<file path="src/rtl/fb_pkg.sv">
// Shared definitions for the framebuffer mode sequencer: FSM states, scale mode codes and
// default framebuffer geometry.
package fb_pkg;

  typedef enum logic [2:0] {
    StIdle,
    StWaitFs,
    StClear,
    StCopy,
    StDone
  } fb_state_e;

  // Scale mode codes as seen by the display-side geometry logic.
  localparam logic [1:0] MODE_X2   = 2'b00;
  localparam logic [1:0] MODE_HALF = 2'b01;
  localparam logic [1:0] MODE_X1   = 2'b10;

  // 320x240 is the largest scaled image held in the framebuffer.
  localparam int unsigned FB_DEPTH = 76800;
  localparam int unsigned ADDR_W   = 19;

endpackage

</file>
<file path="src/rtl/sw_filter.sv">
// Scale selector filter: 2-flop synchroniser followed by a stability counter. A value that
// differs from the last accepted one and holds for STABLE_CYCLES cycles is accepted, raising
// a 1-cycle req pulse; req_mode always shows the last accepted value.
module sw_filter
  import fb_pkg::*;
#(
  parameter int unsigned STABLE_CYCLES = 250000
) (
  input  logic       clk,
  input  logic       reset,
  input  logic [1:0] sw,
  output logic       req,
  output logic [1:0] req_mode
);

  localparam int unsigned CntW = $clog2(STABLE_CYCLES + 1);
  localparam logic [CntW-1:0] CntLast = CntW'(STABLE_CYCLES - 1);

  logic [1:0]      sync1_q, sync2_q;
  logic [1:0]      cand_q, cand_d;
  logic [1:0]      acc_q, acc_d;
  logic [CntW-1:0] cnt_q, cnt_d;
  logic            req_q, req_d;

  // Synchroniser and filter state; reset matches the 1:1 mode committed at reset.
  always_ff @(posedge clk) begin
    if (!reset) begin
      sync1_q <= MODE_X1;
      sync2_q <= MODE_X1;
      cand_q  <= MODE_X1;
      acc_q   <= MODE_X1;
      cnt_q   <= '0;
      req_q   <= 1'b0;
    end else begin
      sync1_q <= sw;
      sync2_q <= sync1_q;
      cand_q  <= cand_d;
      acc_q   <= acc_d;
      cnt_q   <= cnt_d;
      req_q   <= req_d;
    end
  end

  // Any change restarts the count; a stable new value is accepted once the count expires.
  always_comb begin
    cand_d = cand_q;
    acc_d  = acc_q;
    cnt_d  = cnt_q;
    req_d  = 1'b0;
    if (sync2_q != cand_q) begin
      cand_d = sync2_q;
      cnt_d  = '0;
    end else if (cand_q == acc_q) begin
      cnt_d = '0;
    end else if (cnt_q == CntLast) begin
      acc_d = cand_q;
      cnt_d = '0;
      req_d = 1'b1;
    end else begin
      cnt_d = cnt_q + 1'b1;
    end
  end

  assign req      = req_q;
  assign req_mode = acc_q;

endmodule

</file>
<file path="src/rtl/fb_mode_sequencer.sv">
// Framebuffer reconfiguration sequencer: on a filtered scale change it waits for a frame
// boundary, blanks the display, clears the RAM and starts the ROM->RAM copier, owning the
// framebuffer write port throughout.
// Build option FB_CLEAR_EN: when defined the RAM is cleared to BG_COLOR before each copy;
// when undefined the clear stage is removed and WAIT_FS goes straight to COPY.
module fb_mode_sequencer #(
  parameter int unsigned FB_DEPTH      = fb_pkg::FB_DEPTH,
  parameter int unsigned ADDR_W        = fb_pkg::ADDR_W,
  parameter int unsigned STABLE_CYCLES = 250000,
  parameter logic [7:0]  BG_COLOR      = 8'h00
) (
  input  logic              clk,
  input  logic              reset,
  input  logic [1:0]        sw,
  input  logic              frame_start,
  input  logic              copy_done,
  input  logic [ADDR_W-1:0] cp_wr_addr,
  input  logic [7:0]        cp_wr_data,
  input  logic              cp_wr_en,
  output logic              copy_start,
  output logic [1:0]        mode,
  output logic [ADDR_W-1:0] wr_addr,
  output logic [7:0]        wr_data,
  output logic              wr_en,
  output logic              blank_display,
  output logic              busy
);

  import fb_pkg::*;

  if (FB_DEPTH == 0 || FB_DEPTH > (32'd1 << ADDR_W)) begin : g_bad_depth
    $error("fb_mode_sequencer: FB_DEPTH does not fit the address space");
  end

  logic       filt_req;
  logic [1:0] filt_mode;

  sw_filter #(
    .STABLE_CYCLES(STABLE_CYCLES)
  ) u_sw_filter (
    .clk      (clk),
    .reset    (reset),
    .sw       (sw),
    .req      (filt_req),
    .req_mode (filt_mode)
  );

  fb_state_e  state_q, state_d;
  logic       pending_q, pending_d;   // forces a first load after reset
  logic       req_q, req_d;           // request waiting to be served
  logic [1:0] next_mode_q, next_mode_d;
  logic [1:0] mode_q, mode_d;
  logic       blank_q, blank_d;
  logic       copy_start_q, copy_start_d;
  logic       copy_done_q;
`ifdef FB_CLEAR_EN
  localparam logic [ADDR_W-1:0] ClrLast = ADDR_W'(FB_DEPTH - 1);
  logic [ADDR_W-1:0] clr_q, clr_d;
`endif

  // Sequencer state; reset aborts any sequence in flight.
  always_ff @(posedge clk) begin
    if (!reset) begin
      state_q      <= StIdle;
      pending_q    <= 1'b1;
      req_q        <= 1'b0;
      next_mode_q  <= MODE_X1;
      mode_q       <= MODE_X1;
      blank_q      <= 1'b1;
      copy_start_q <= 1'b0;
      copy_done_q  <= 1'b0;
`ifdef FB_CLEAR_EN
      clr_q        <= '0;
`endif
    end else begin
      state_q      <= state_d;
      pending_q    <= pending_d;
      req_q        <= req_d;
      next_mode_q  <= next_mode_d;
      mode_q       <= mode_d;
      blank_q      <= blank_d;
      copy_start_q <= copy_start_d;
      copy_done_q  <= copy_done;
`ifdef FB_CLEAR_EN
      clr_q        <= clr_d;
`endif
    end
  end

  // Next-state: a request arriving mid-sequence is kept and served after DONE.
  always_comb begin
    state_d      = state_q;
    pending_d    = pending_q;
    req_d        = req_q | filt_req;
    next_mode_d  = next_mode_q;
    mode_d       = mode_q;
    blank_d      = blank_q;
    copy_start_d = 1'b0;
`ifdef FB_CLEAR_EN
    clr_d        = clr_q;
`endif
    unique case (state_q)
      StIdle: begin
        if (req_q || pending_q) begin
          state_d     = StWaitFs;
          next_mode_d = filt_mode;
          req_d       = filt_req;
          pending_d   = 1'b0;
          blank_d     = 1'b1;
        end
      end
      StWaitFs: begin
        if (frame_start) begin
`ifdef FB_CLEAR_EN
          state_d = StClear;
          clr_d   = '0;
`else
          state_d      = StCopy;
          copy_start_d = 1'b1;
          mode_d       = next_mode_q;
`endif
        end
      end
`ifdef FB_CLEAR_EN
      StClear: begin
        clr_d = clr_q + 1'b1;
        if (clr_q == ClrLast) begin
          state_d      = StCopy;
          copy_start_d = 1'b1;
          mode_d       = next_mode_q;
        end
      end
`endif
      StCopy: begin
        // A done level left over from the previous copy must not end this one.
        if (!copy_start_q && copy_done && !copy_done_q) state_d = StDone;
      end
      StDone: begin
        if (req_q) begin
          state_d     = StWaitFs;
          next_mode_d = filt_mode;
          req_d       = filt_req;
        end else begin
          state_d = StIdle;
          blank_d = 1'b0;
        end
      end
      default: state_d = StIdle;
    endcase
  end

  // Write-port mux: copier passes straight through in COPY, clear engine drives CLEAR.
  always_comb begin
    wr_en   = 1'b0;
    wr_addr = '0;
    wr_data = BG_COLOR;
    if (state_q == StCopy) begin
      wr_en   = cp_wr_en;
      wr_addr = cp_wr_addr;
      wr_data = cp_wr_data;
    end
`ifdef FB_CLEAR_EN
    else if (state_q == StClear) begin
      wr_en   = 1'b1;
      wr_addr = clr_q;
    end
`endif
  end

  assign copy_start    = copy_start_q;
  assign mode          = mode_q;
  assign blank_display = blank_q;
  assign busy          = (state_q != StIdle);

endmodule

</file>
<file path="config.mk">
export PLATFORM = ihp-sg13g2
export DESIGN_NAME = fb_mode_sequencer
export DESIGN_NICKNAME = d
export VERILOG_FILES = /design/src/rtl/fb_pkg.sv /design/src/rtl/sw_filter.sv /design/src/rtl/fb_mode_sequencer.sv
export SDC_FILE = /design/constraint.sdc
export NUM_CORES = 1
export LEC_CHECK = 0
export BUFFER_PORTS_ARGS = -buffer_cell sg13g2_buf_2
export CAP_MARGIN = 15
export CORE_MARGIN = 22
export CORE_UTILIZATION = 47
export CTS_BUF_LIST = sg13g2_buf_8 sg13g2_buf_16
export DETAILED_ROUTE_END_ITERATION = 10
export PLACE_DENSITY = 0.82
export SYNTH_ARGS = -nofsm -noshare
export SYNTH_HDL_FRONTEND = slang
export SYNTH_SLANG_ARGS = --single-unit
</file>
<file path="constraint.sdc">
create_clock -name clk -period 1.2 [get_ports clk]
set_clock_uncertainty 0.15 [all_clocks]
set_input_delay 0.12 -clock clk [delete_from_list [all_inputs] [get_ports clk]]
set_output_delay 0.12 -clock clk [all_outputs]
set_load 0.1 [all_outputs]
</file>
==> impl_metrics.py, run 1 <==
metrics = {
    "placed_design": {
        "place_ws_ns": -0.0447,
        "gp_congestion": 0.658,
        "hpwl_mm": 7.22,
        "portBuffers": 66,
    },
    "power": {
        "p_leak_nw": 156,
        "powerDensity_nw_per_um2": 471,
        "power_mw": 3.15,
        "peakVddDrop_v": 0.00623,
    },
    "status": {
        "violations": "negative setup slack",
        "status": "finished with violations",
    },
    "critical_path": {
        "cp-startpoint": "state_q[0]",
        "cp_max_fo": 8,
        "worstSetupPathType": "reg2out",
        "cp.arrival_ns": 1.03,
        "critPathCaptureType": "output port",
        "cp.required_ns": 0.93,
        "start_kind": "register",
        "r2r-start": "u_sw_filter.cnt_q[7]",
    },
    "run": {
        "cap_violations": 0,
    },
    "synthesis": {
        "synth_cells": 219,
        "ys_seq_elements": 39,
        "yosysTopAreaCellShare_pct": 51.5,
        "synthesis.area_sq_um": 3710,
        "synth_most_common_cell": "dfrbpq_1",
        "avgSynthCellArea_sq_um": 17.0,
        "yosysTopAreaCell": "dfrbpq_1",
        "synth_area_leaders": "dfrbpq_1 51%, and2_1 9.3%, xnor2_1 5.1%",
        "yosysSeqAreaShare_pct": 51.5,
        "synth.distinct_cells": 31,
        "ys.flop_type": "dfrbpq_1",
        "yosys-top-cells-count": "39 x dfrbpq_1, 38 x and2_1, 18 x nor3_1, 13 x nand2b_1, 13 x xnor2_1",
        "yosys_warnings": 1,
    },
    "floorplanning": {
        "dieArea_sq_um": 17700,
        "start_util_pct": 48.3,
        "num_rows": 23,
        "die-height_um": 133,
        "die_x_um": 133,
        "io-pin-count": 67,
        "num_tap_cells": 0,
        "core_sq_um": 7680,
    },
    "global_route": {
        "grt_max_degree": 9,
        "overflow": 0,
        "grt_use_total_pct": 8.20,
        "grt_pass1_wl_mm": 15.2,
        "first_global_vias": 2056,
        "antenna_found_initial": 0,
    },
    "sta": {
        "setup_viol": 32,
        "fin_worst_hold_slack_ns": 0.115,
        "fin_crit_ns": 1.30,
        "maxSlewHeadroom_pct": 91.2,
        "rsz0062_at_grt": "yes",
        "setup_ws_ns": -0.103,
        "hold_viol_final": 0,
        "slew_viol_final": 0,
        "period_share_pct": 109,
        "worst-slew-pin-transition_ns": 0.221,
        "setup_tns_ns": -2.26,
        "drv_fanout": 0,
        "max_freq_mhz": 768,
    },
    "detailed_routing": {
        "drt-metal2-wl_mm": 5.04,
        "first_iter_violations": 149,
        "via_count": 2135,
        "wl_metal4_um": 732,
        "wl_per_cell_um": 28.1,
        "wirelength_mm": 10.9,
        "dr.pass1.iters": 4,
        "ant_nets": 0,
        "wl_metal3_mm": 5.10,
        "vias_per_cell": 5.52,
        "drc": 0,
    },
    "cells_and_area": {
        "drive_above_1_share_pct": 42.4,
        "final_core_util_pct": 87.1,
        "syn2layout_area_growth_pct": 80.1,
        "fin_nets": 416,
        "diodes": 0,
    },
    "clocking": {
        "clk_path_buf_depth": 2,
        "cts_made_buffers": 9,
        "clock-root-buffer": "buf_8",
        "cts.sinks": 39,
        "htree_levels": 3,
        "path_clk_slew_ns": 0.03,
        "clock_latency_ns": 0.17,
        "tritoncts": "built",
    },
    "worst_hold_path": {
        "min_from": "u_sw_filter.sync1_q[1]",
        "hp-class": "reg2reg",
    },
}
==> repair_timing <==
action / 4_1_cts / 5_1_grt
setup buffers: 4 / 12
endpoints found under the setup margin: 45 / 50
hold buffers: 5 / 0
resized for setup: 29 / 47
endpoints found under the hold margin: 4 / 0
pin swaps: 19 / 37
==> where the power goes <==
| group | total, mW | switching (mW) | internal, mW |
|---|---|---|---|
| sequential | 1.78 | 0.0124 | 1.76 |
| clock | 0.924 | 0.357 | 0.568 |
| combinational | 0.450 | 0.243 | 0.207 |
| total | 3.15 | 0.613 | 2.54 |
==> worst max-delay path: stages (launching register included) <==
cell and delay [ns]:
dfrbpq_2 0.18, nor2b_2 0.11, and2_2 0.22, buf_8 0.12
and2_2 0.13, buf_16 0.10
==> cells in the final DEF, fill, tap and decap left out, types with 4 or more instances in the layout <==
| cell | n |
|---|---|
| buf_2 | 43 |
| tiehi | 39 |
| buf_1 | 35 |
| and2_2 | 29 |
| buf_16 | 28 |
| dfrbpq_1 | 26 |
| buf_8 | 19 |
| nor3_2 | 16 |
| inv_1 | 15 |
| nand2b_1 | 13 |
| xnor2_1 | 13 |
| dfrbpq_2 | 13 |
| nand2_1 | 10 |
| o21ai_1 | 9 |
| and2_1 | 9 |
| nor4_2 | 6 |
| xor2_1 | 5 |
| nand4_1 | 5 |
| nand3_1 | 5 |
| dlygate4sd3_1 | 5 |
| or2_1 | 4 |
| a21oi_1 | 4 |
| buf_4 | 4 |
==> cell families (layout without fill, tap and decap cells) <==
family	after synthesis	after routing	share of synthesized area [%]
buffers and inverters	19	149	4.25
muxes	3	3	1.47
xor gates and xnor gates	18	18	7.04
and+or+nand+nor	120	120	30.3
DFF	39	39	51.5
other	1	39	0.196
AOI/OAI and AO/OA	19	19	5.33
==> layout make-up <==
type	count	area, sq um
sequential	39	1930
multi-input combinational	160	1880
fill	204	994
inverter	8	43.5
clock buffer	9	212
tie	39	283
clock inverter	7	38.1
timing repair buffer	125	2290
==> state kept, by name, indices dropped and copies added, names as in the netlist, 2 cells and up <==
| signal | count |
|---|---|
| u_sw_filter.req_mode | 2 |
| mode | 2 |
| next_mode_q | 2 |
| u_sw_filter.cnt_q | 18 |
| u_sw_filter.cand_q | 2 |
| state_q | 3 |
| u_sw_filter.sync2_q | 2 |
| u_sw_filter.sync1_q | 2 |
==> final timing paths <==
check                                         endpoint  slack [ns]  depth (start not counted)
worst max register to register   u_sw_filter.cnt_q[17]       -0.02                          5
worst min register to register  u_sw_filter.sync2_q[1]        0.11                          1
worst max-delay path                        wr_data[2]       -0.10                          5
worst min-delay path            u_sw_filter.sync2_q[1]        0.11                          1
==> routing by layer <==
metal	vias up	GRT usage (%)	part of all wire (%)
Metal1	1071	-	-
Metal2	964	19.3	46
Metal3	100	13.9	47
Metal4	0	0.294	6.7
Metal5	-	0	0
==> per-stage QoR <==
| step | std cells | cell area (sq um) |
|---|---|---|
| 2_1_floorplan | 257 | 4060 |
| 3_3_place_gp | 350 | 5840 |
| 3_5_place_dp | 350 | 5840 |
| 4_1_cts | 375 | 6330 |
| 5_1_grt | 387 | 6680 |
| 6_report | 387 | 6680 |
Power figures use the tool's default switching activity.
==> inputs of run 2 (changes only) <==
--- a/config.mk
+++ b/config.mk
@@ -12,6 +12,8 @@
 export CTS_BUF_LIST = sg13g2_buf_8 sg13g2_buf_16
 export DETAILED_ROUTE_END_ITERATION = 10
 export PLACE_DENSITY = 0.82
+export SETUP_SLACK_MARGIN = 0.15
 export SYNTH_ARGS = -nofsm -noshare
 export SYNTH_HDL_FRONTEND = slang
 export SYNTH_SLANG_ARGS = --single-unit
+export TNS_END_PERCENT = 5
==> impl_metrics.py, run 2 (synthesis results as in run 1) <==
metrics = {
    "sta": {
        "setup_tns_ns": -2.80,
        "fin_crit_ns": 1.31,
        "setup_ws_ns": -0.110,
        "fin_worst_hold_slack_ns": 0.0550,
        "hold_viol_final": 0,
        "period_share_pct": 109,
        "slew_viol_final": 0,
        "max_freq_mhz": 763,
        "rsz0062_at_grt": "yes",
        "maxSlewHeadroom_pct": 87.8,
        "setup_viol": 48,
        "drv_fanout": 0,
        "worst-slew-pin-transition_ns": 0.305,
    },
    "status": {
        "violations": "negative setup slack",
        "status": "finished with violations",
    },
    "worst_hold_path": {
        "worstHoldPathCells": 3,
        "hp-class": "in2reg",
        "min_from": "reset",
    },
    "clocking": {
        "path_clk_slew_ns": 0.03,
        "htree_levels": 3,
        "tritoncts": "built",
        "clock-root-buffer": "buf_8",
        "cts.sinks": 39,
        "clk_path_buf_depth": 2,
        "cts_made_buffers": 9,
        "clock_latency_ns": 0.17,
    },
    "critical_path": {
        "cp-startpoint": "u_sw_filter.cnt_q[11]",
        "cp_slowest_cell": "or4_1",
        "crit_family": "simple AND/OR/NAND/NOR gates",
        "cp_max_fo": 3,
        "start_kind": "register",
        "worstSetupPathType": "reg2reg",
        "cp.depth": 5,
        "cp.required_ns": 1.08,
        "r2r-start": "u_sw_filter.cnt_q[11]",
        "crit_buf_inv": 1,
        "critPathCaptureType": "register",
        "cpPeakStageDelay_ns": 0.25,
        "path_cells": "nand4_1, or4_1, buf_1, o21ai_1, a221oi_1",
        "reg2regPathDepth": 5,
        "cp.arrival_ns": 1.19,
    },
    "floorplanning": {
        "dieArea_sq_um": 17700,
        "num_tap_cells": 0,
        "die-height_um": 133,
        "die_x_um": 133,
        "core_sq_um": 7680,
        "num_rows": 23,
        "io-pin-count": 67,
        "start_util_pct": 48.3,
    },
    "cells_and_area": {
        "layout_common_cells": "43 x buf_2, 39 x tiehi, 31 x dfrbpq_1",
        "multiInputGateArea_sq_um": 1770,
        "final_core_util_pct": 82.8,
        "diodes": 0,
        "final_common_cell": "buf_2",
        "reg_top3": "u_sw_filter.cnt_q: 18 flops, state_q: 3 flops",
        "syn2layout_area_growth_pct": 71.2,
        "fin_nets": 401,
        "final_cells": 366,
        "largest_register_ffs": 18,
        "regMostFlops": "u_sw_filter.cnt_q",
        "drive_above_1_share_pct": 38.5,
        "seq_area_sq_um": 1930,
        "final_cell_area_sq_um": 6350,
        "nFillCells": 219,
    },
    "detailed_routing": {
        "vias_per_cell": 5.65,
        "first_iter_violations": 186,
        "wl_metal3_mm": 4.52,
        "wirelength_mm": 10.1,
        "drt-metal2-wl_mm": 5.07,
        "ant_nets": 0,
        "dr.pass1.iters": 4,
        "wl_per_cell_um": 27.7,
        "wl_metal4_um": 545,
        "via_count": 2068,
        "drc": 0,
    },
    "power": {
        "peakVddDrop_v": 0.00515,
        "powerDensity_nw_per_um2": 489,
        "p_leak_nw": 173,
    },
    "run": {
        "cap_violations": 0,
    },
    "placed_design": {
        "dp.cells": 348,
        "portBuffers": 66,
        "gp_congestion": 0.653,
        "placed_cell_area_sq_um": 5800,
        "hpwl_mm": 7.20,
    },
    "global_route": {
        "grt_max_degree": 9,
        "antenna_found_initial": 0,
        "first_global_vias": 2042,
        "grt_pass1_wl_mm": 15.0,
        "overflow": 0,
        "grt_use_total_pct": 7.91,
    },
}
run 2: routing by layer:
metal	share of wire [%]	global-route usage (%)
Metal5	0	0
Metal3	45	12.7
Metal4	5.4	0.294
Metal2	50	19.5
run 2: worst paths after layout:
check / endpoint / slack (ns)
hold / removal: u_sw_filter.req / 0.06
setup reg to reg: u_sw_filter.cnt_q[17] / -0.11
hold reg to reg: u_sw_filter.sync2_q[1] / 0.12
setup / recovery: u_sw_filter.cnt_q[17] / -0.11
run 2: timing repair:
| action | CTS | global route |
|---|---|---|
| setup buffers | 2 | 3 |
| hold endpoints to repair | 3 | 0 |
| pin swaps | 19 | 11 |
| resized for setup | 34 | 16 |
| hold buffers | 3 | 0 |
| setup endpoints to repair | 51 | 55 |
run 2: through the flow:
stage	power, mW	worst slack [ns]
floorplan	2.01	-0.0319
global placement	2.17	-0.0130
detailed placement	2.18	-0.0687
CTS	3.10	-0.0652
global route	3.18	-0.198
finish	3.11	-0.110
run 2: area by class of cell:
cell class / instances / share of cell area (%)
repair buffers: 110 / 33.3
inverters: 8 / 0.685
multi-input cells: 160 / 27.9
tie cells: 39 / 4.45
clock buffers: 9 / 3.34
clock inverters: 1 / 0.0857
flip-flops and latches: 39 / 30.3
run 2: worst register-to-register path: stages (launching register included):
cell and delay (ns):
dfrbpq_1 0.22, nand4_1 0.21, or4_1 0.25, buf_1 0.10, o21ai_1 0.15, a221oi_1 0.10
run 2: power by group:
group / internal (mW) / switching, mW
registers: 1.76 / 0.0124
clock network: 0.552 / 0.343
logic: 0.201 / 0.235
==> inputs of run 3 (changes only) <==
--- a/config.mk
+++ b/config.mk
@@ -8,10 +8,10 @@
 export BUFFER_PORTS_ARGS = -buffer_cell sg13g2_buf_2
 export CAP_MARGIN = 15
 export CORE_MARGIN = 22
-export CORE_UTILIZATION = 47
+export CORE_UTILIZATION = 52
 export CTS_BUF_LIST = sg13g2_buf_8 sg13g2_buf_16
 export DETAILED_ROUTE_END_ITERATION = 10
-export PLACE_DENSITY = 0.82
+export PLACE_DENSITY = 0.86
 export SETUP_SLACK_MARGIN = 0.15
 export SYNTH_ARGS = -nofsm -noshare
 export SYNTH_HDL_FRONTEND = slang
==> constraint.sdc (replaced) <==
create_clock -name clk -period 1.46 [get_ports clk]
set_clock_uncertainty 0.15 [all_clocks]
set_input_delay 0.146 -clock clk [delete_from_list [all_inputs] [get_ports clk]]
set_output_delay 0.146 -clock clk [all_outputs]
set_load 0.1 [all_outputs]
==> impl_metrics.py, run 3 (synthesis results as in run 1) <==
metrics = {
    "critical_path": {
        "path_cells": "nand4_1, buf_1, buf_1, nor4_1, xnor2_1, nor3_1",
        "critPathMostFrequentCell": "buf_1",
        "ff2ff_setup_slack_ns": 0.09,
        "crit_family": "simple AND/OR/NAND/NOR gates",
        "crit_buf_inv": 2,
        "cp.arrival_ns": 1.26,
        "worstSetupPathType": "reg2reg",
        "reg2regPathDepth": 6,
        "timing.rr.end": "u_sw_filter.cnt_q[14]",
        "critPathCaptureType": "register",
        "cp_max_fo": 7,
        "start_kind": "register",
        "r2r-start": "u_sw_filter.cnt_q[5]",
        "cp_slowest_cell": "dfrbpq_1",
        "cpPeakStageDelay_ns": 0.25,
        "cp.required_ns": 1.35,
    },
    "floorplanning": {
        "die-height_um": 128,
        "core_sq_um": 6990,
        "dieArea_sq_um": 16500,
        "io-pin-count": 67,
        "num_tap_cells": 0,
        "num_rows": 22,
        "die_x_um": 128,
        "start_util_pct": 53.1,
    },
    "worst_hold_path": {
        "min_from": "reset",
        "hp-class": "in2reg",
        "worstHoldPathCells": 3,
        "hold-path-endpoint": "u_sw_filter.req",
    },
    "placed_design": {
        "hpwl_mm": 6.20,
        "place_ws_ns": 0.0255,
        "placed_cell_area_sq_um": 4920,
        "dp.cells": 326,
        "portBuffers": 66,
        "gp_congestion": 0.616,
    },
    "clocking": {
        "cts_made_buffers": 9,
        "tritoncts": "built",
        "htree_levels": 3,
        "cts.sinks": 39,
        "clock_latency_ns": 0.17,
        "clk_path_buf_depth": 2,
        "clock-root-buffer": "buf_8",
        "path_clk_slew_ns": 0.03,
    },
    "cells_and_area": {
        "reg_top3": "u_sw_filter.cnt_q: 18 flops, state_q: 3 flops",
        "multiInputGateArea_sq_um": 1720,
        "layout_common_cells": "45 x buf_2, 39 x tiehi, 34 x dfrbpq_1",
        "final_cell_area_sq_um": 5660,
        "seq_area_sq_um": 1920,
        "drive_above_1_share_pct": 33.7,
        "regMostFlops": "u_sw_filter.cnt_q",
        "final_core_util_pct": 81.0,
        "syn2layout_area_growth_pct": 52.4,
        "fin_nets": 385,
        "final_cells": 350,
        "largest_register_ffs": 18,
        "final_common_cell": "buf_2",
        "diodes": 0,
        "nFillCells": 248,
    },
    "global_route": {
        "grt_use_total_pct": 7.51,
        "antenna_found_initial": 0,
        "grt_pass1_wl_mm": 12.9,
        "first_global_vias": 1788,
        "overflow": 0,
        "grt_max_degree": 9,
    },
    "detailed_routing": {
        "ant_nets": 0,
        "first_iter_violations": 118,
        "via_count": 1968,
        "dr.pass1.iters": 4,
        "wl_per_cell_um": 28.0,
        "vias_per_cell": 5.62,
        "wirelength_mm": 9.80,
        "drc": 0,
    },
    "sta": {
        "setup_viol": 0,
        "hold_viol_final": 0,
        "maxSlewHeadroom_pct": 88.8,
        "slew_viol_final": 0,
        "worst-slew-pin-transition_ns": 0.281,
        "drv_fanout": 0,
        "max_freq_mhz": 731,
        "setup_tns_ns": 0,
        "fin_crit_ns": 1.37,
        "setup_ws_ns": 0.0925,
        "fin_worst_hold_slack_ns": 0.0451,
        "rsz0062_at_grt": "yes",
        "period_share_pct": 93.7,
    },
    "run": {
        "cap_violations": 0,
    },
    "power": {
        "power_mw": 2.51,
        "powerDensity_nw_per_um2": 445,
        "peakVddDrop_v": 0.00248,
        "p_leak_nw": 146,
    },
    "status": {
        "status": "completed",
    },
}
-- run 3: cell count changes in the layout (fill, tap and decap cells not counted), moves of 3 or more --
| cell | change |
|---|---|
| buf_16 | -20 |
| buf_8 | +15 |
| buf_1 | -11 |
| and2_1 | +7 |
| and2_2 | -7 |
| dfrbpq_1 | +3 |
| dfrbpq_2 | -3 |
-- run 3: worst max-delay path by stage --
stage | from | endpoint | slack, ns | cells past startpoint
2_1_floorplan | state_q[0] | wr_addr[0] | 0.15 | 5
3_3_place_gp | u_sw_filter.cnt_q[0] | u_sw_filter.req_mode[0] | 0.09 | 4
3_5_place_dp | u_sw_filter.cnt_q[0] | u_sw_filter.cnt_q[16] | 0.03 | 4
4_1_cts | state_q[0] | wr_addr[13] | 0.13 | 5
5_1_grt | u_sw_filter.cnt_q[5] | u_sw_filter.cnt_q[14] | 0.03 | 6
6_report | u_sw_filter.cnt_q[5] | u_sw_filter.cnt_q[14] | 0.09 | 6
-- run 3: worst reg2reg max path, delay by kind of cell (launching register included) --
family	cells	stage delay (ns)
and+or+nand+nor	3	0.47
buffers and inverters	2	0.26
DFF	1	0.25
xor gates and xnor gates	1	0.12
-- run 3: what timing repair did --
action                                  in CTS  in global routing
endpoints found under the hold margin        3                  0
hold buffers                                 3                  0
pin swaps                                    3                  6
resized for setup                           43                 19
setup buffers                                2                  9
endpoints found under the setup margin      36                 46
-- run 3: final cells by class --
class	count	share of cell area [%]
Inverter	8	0.770
Clock inverter	1	0.0962
Clock buffer	9	3.75
Tie cell	39	5.00
Sequential cell	39	33.9
Multi-Input combinational cell	160	30.4
Timing Repair Buffer	94	26.0
-- run 3: metal layers --
metal	wire [um]	vias to the layer above	track usage (%)	share of wire [%]
Metal1	-	1000	-	-
Metal2	5130	885	20.2	52
Metal3	4120	83	10.9	42
Metal4	550	0	0.118	5.6
Metal5	0	-	0	0
-- run 3: power breakdown --
group          switching (mW)  internal [mW]
sequential             0.0127           1.45
combinational           0.189          0.131
clock                   0.280          0.454
total                   0.481           2.03
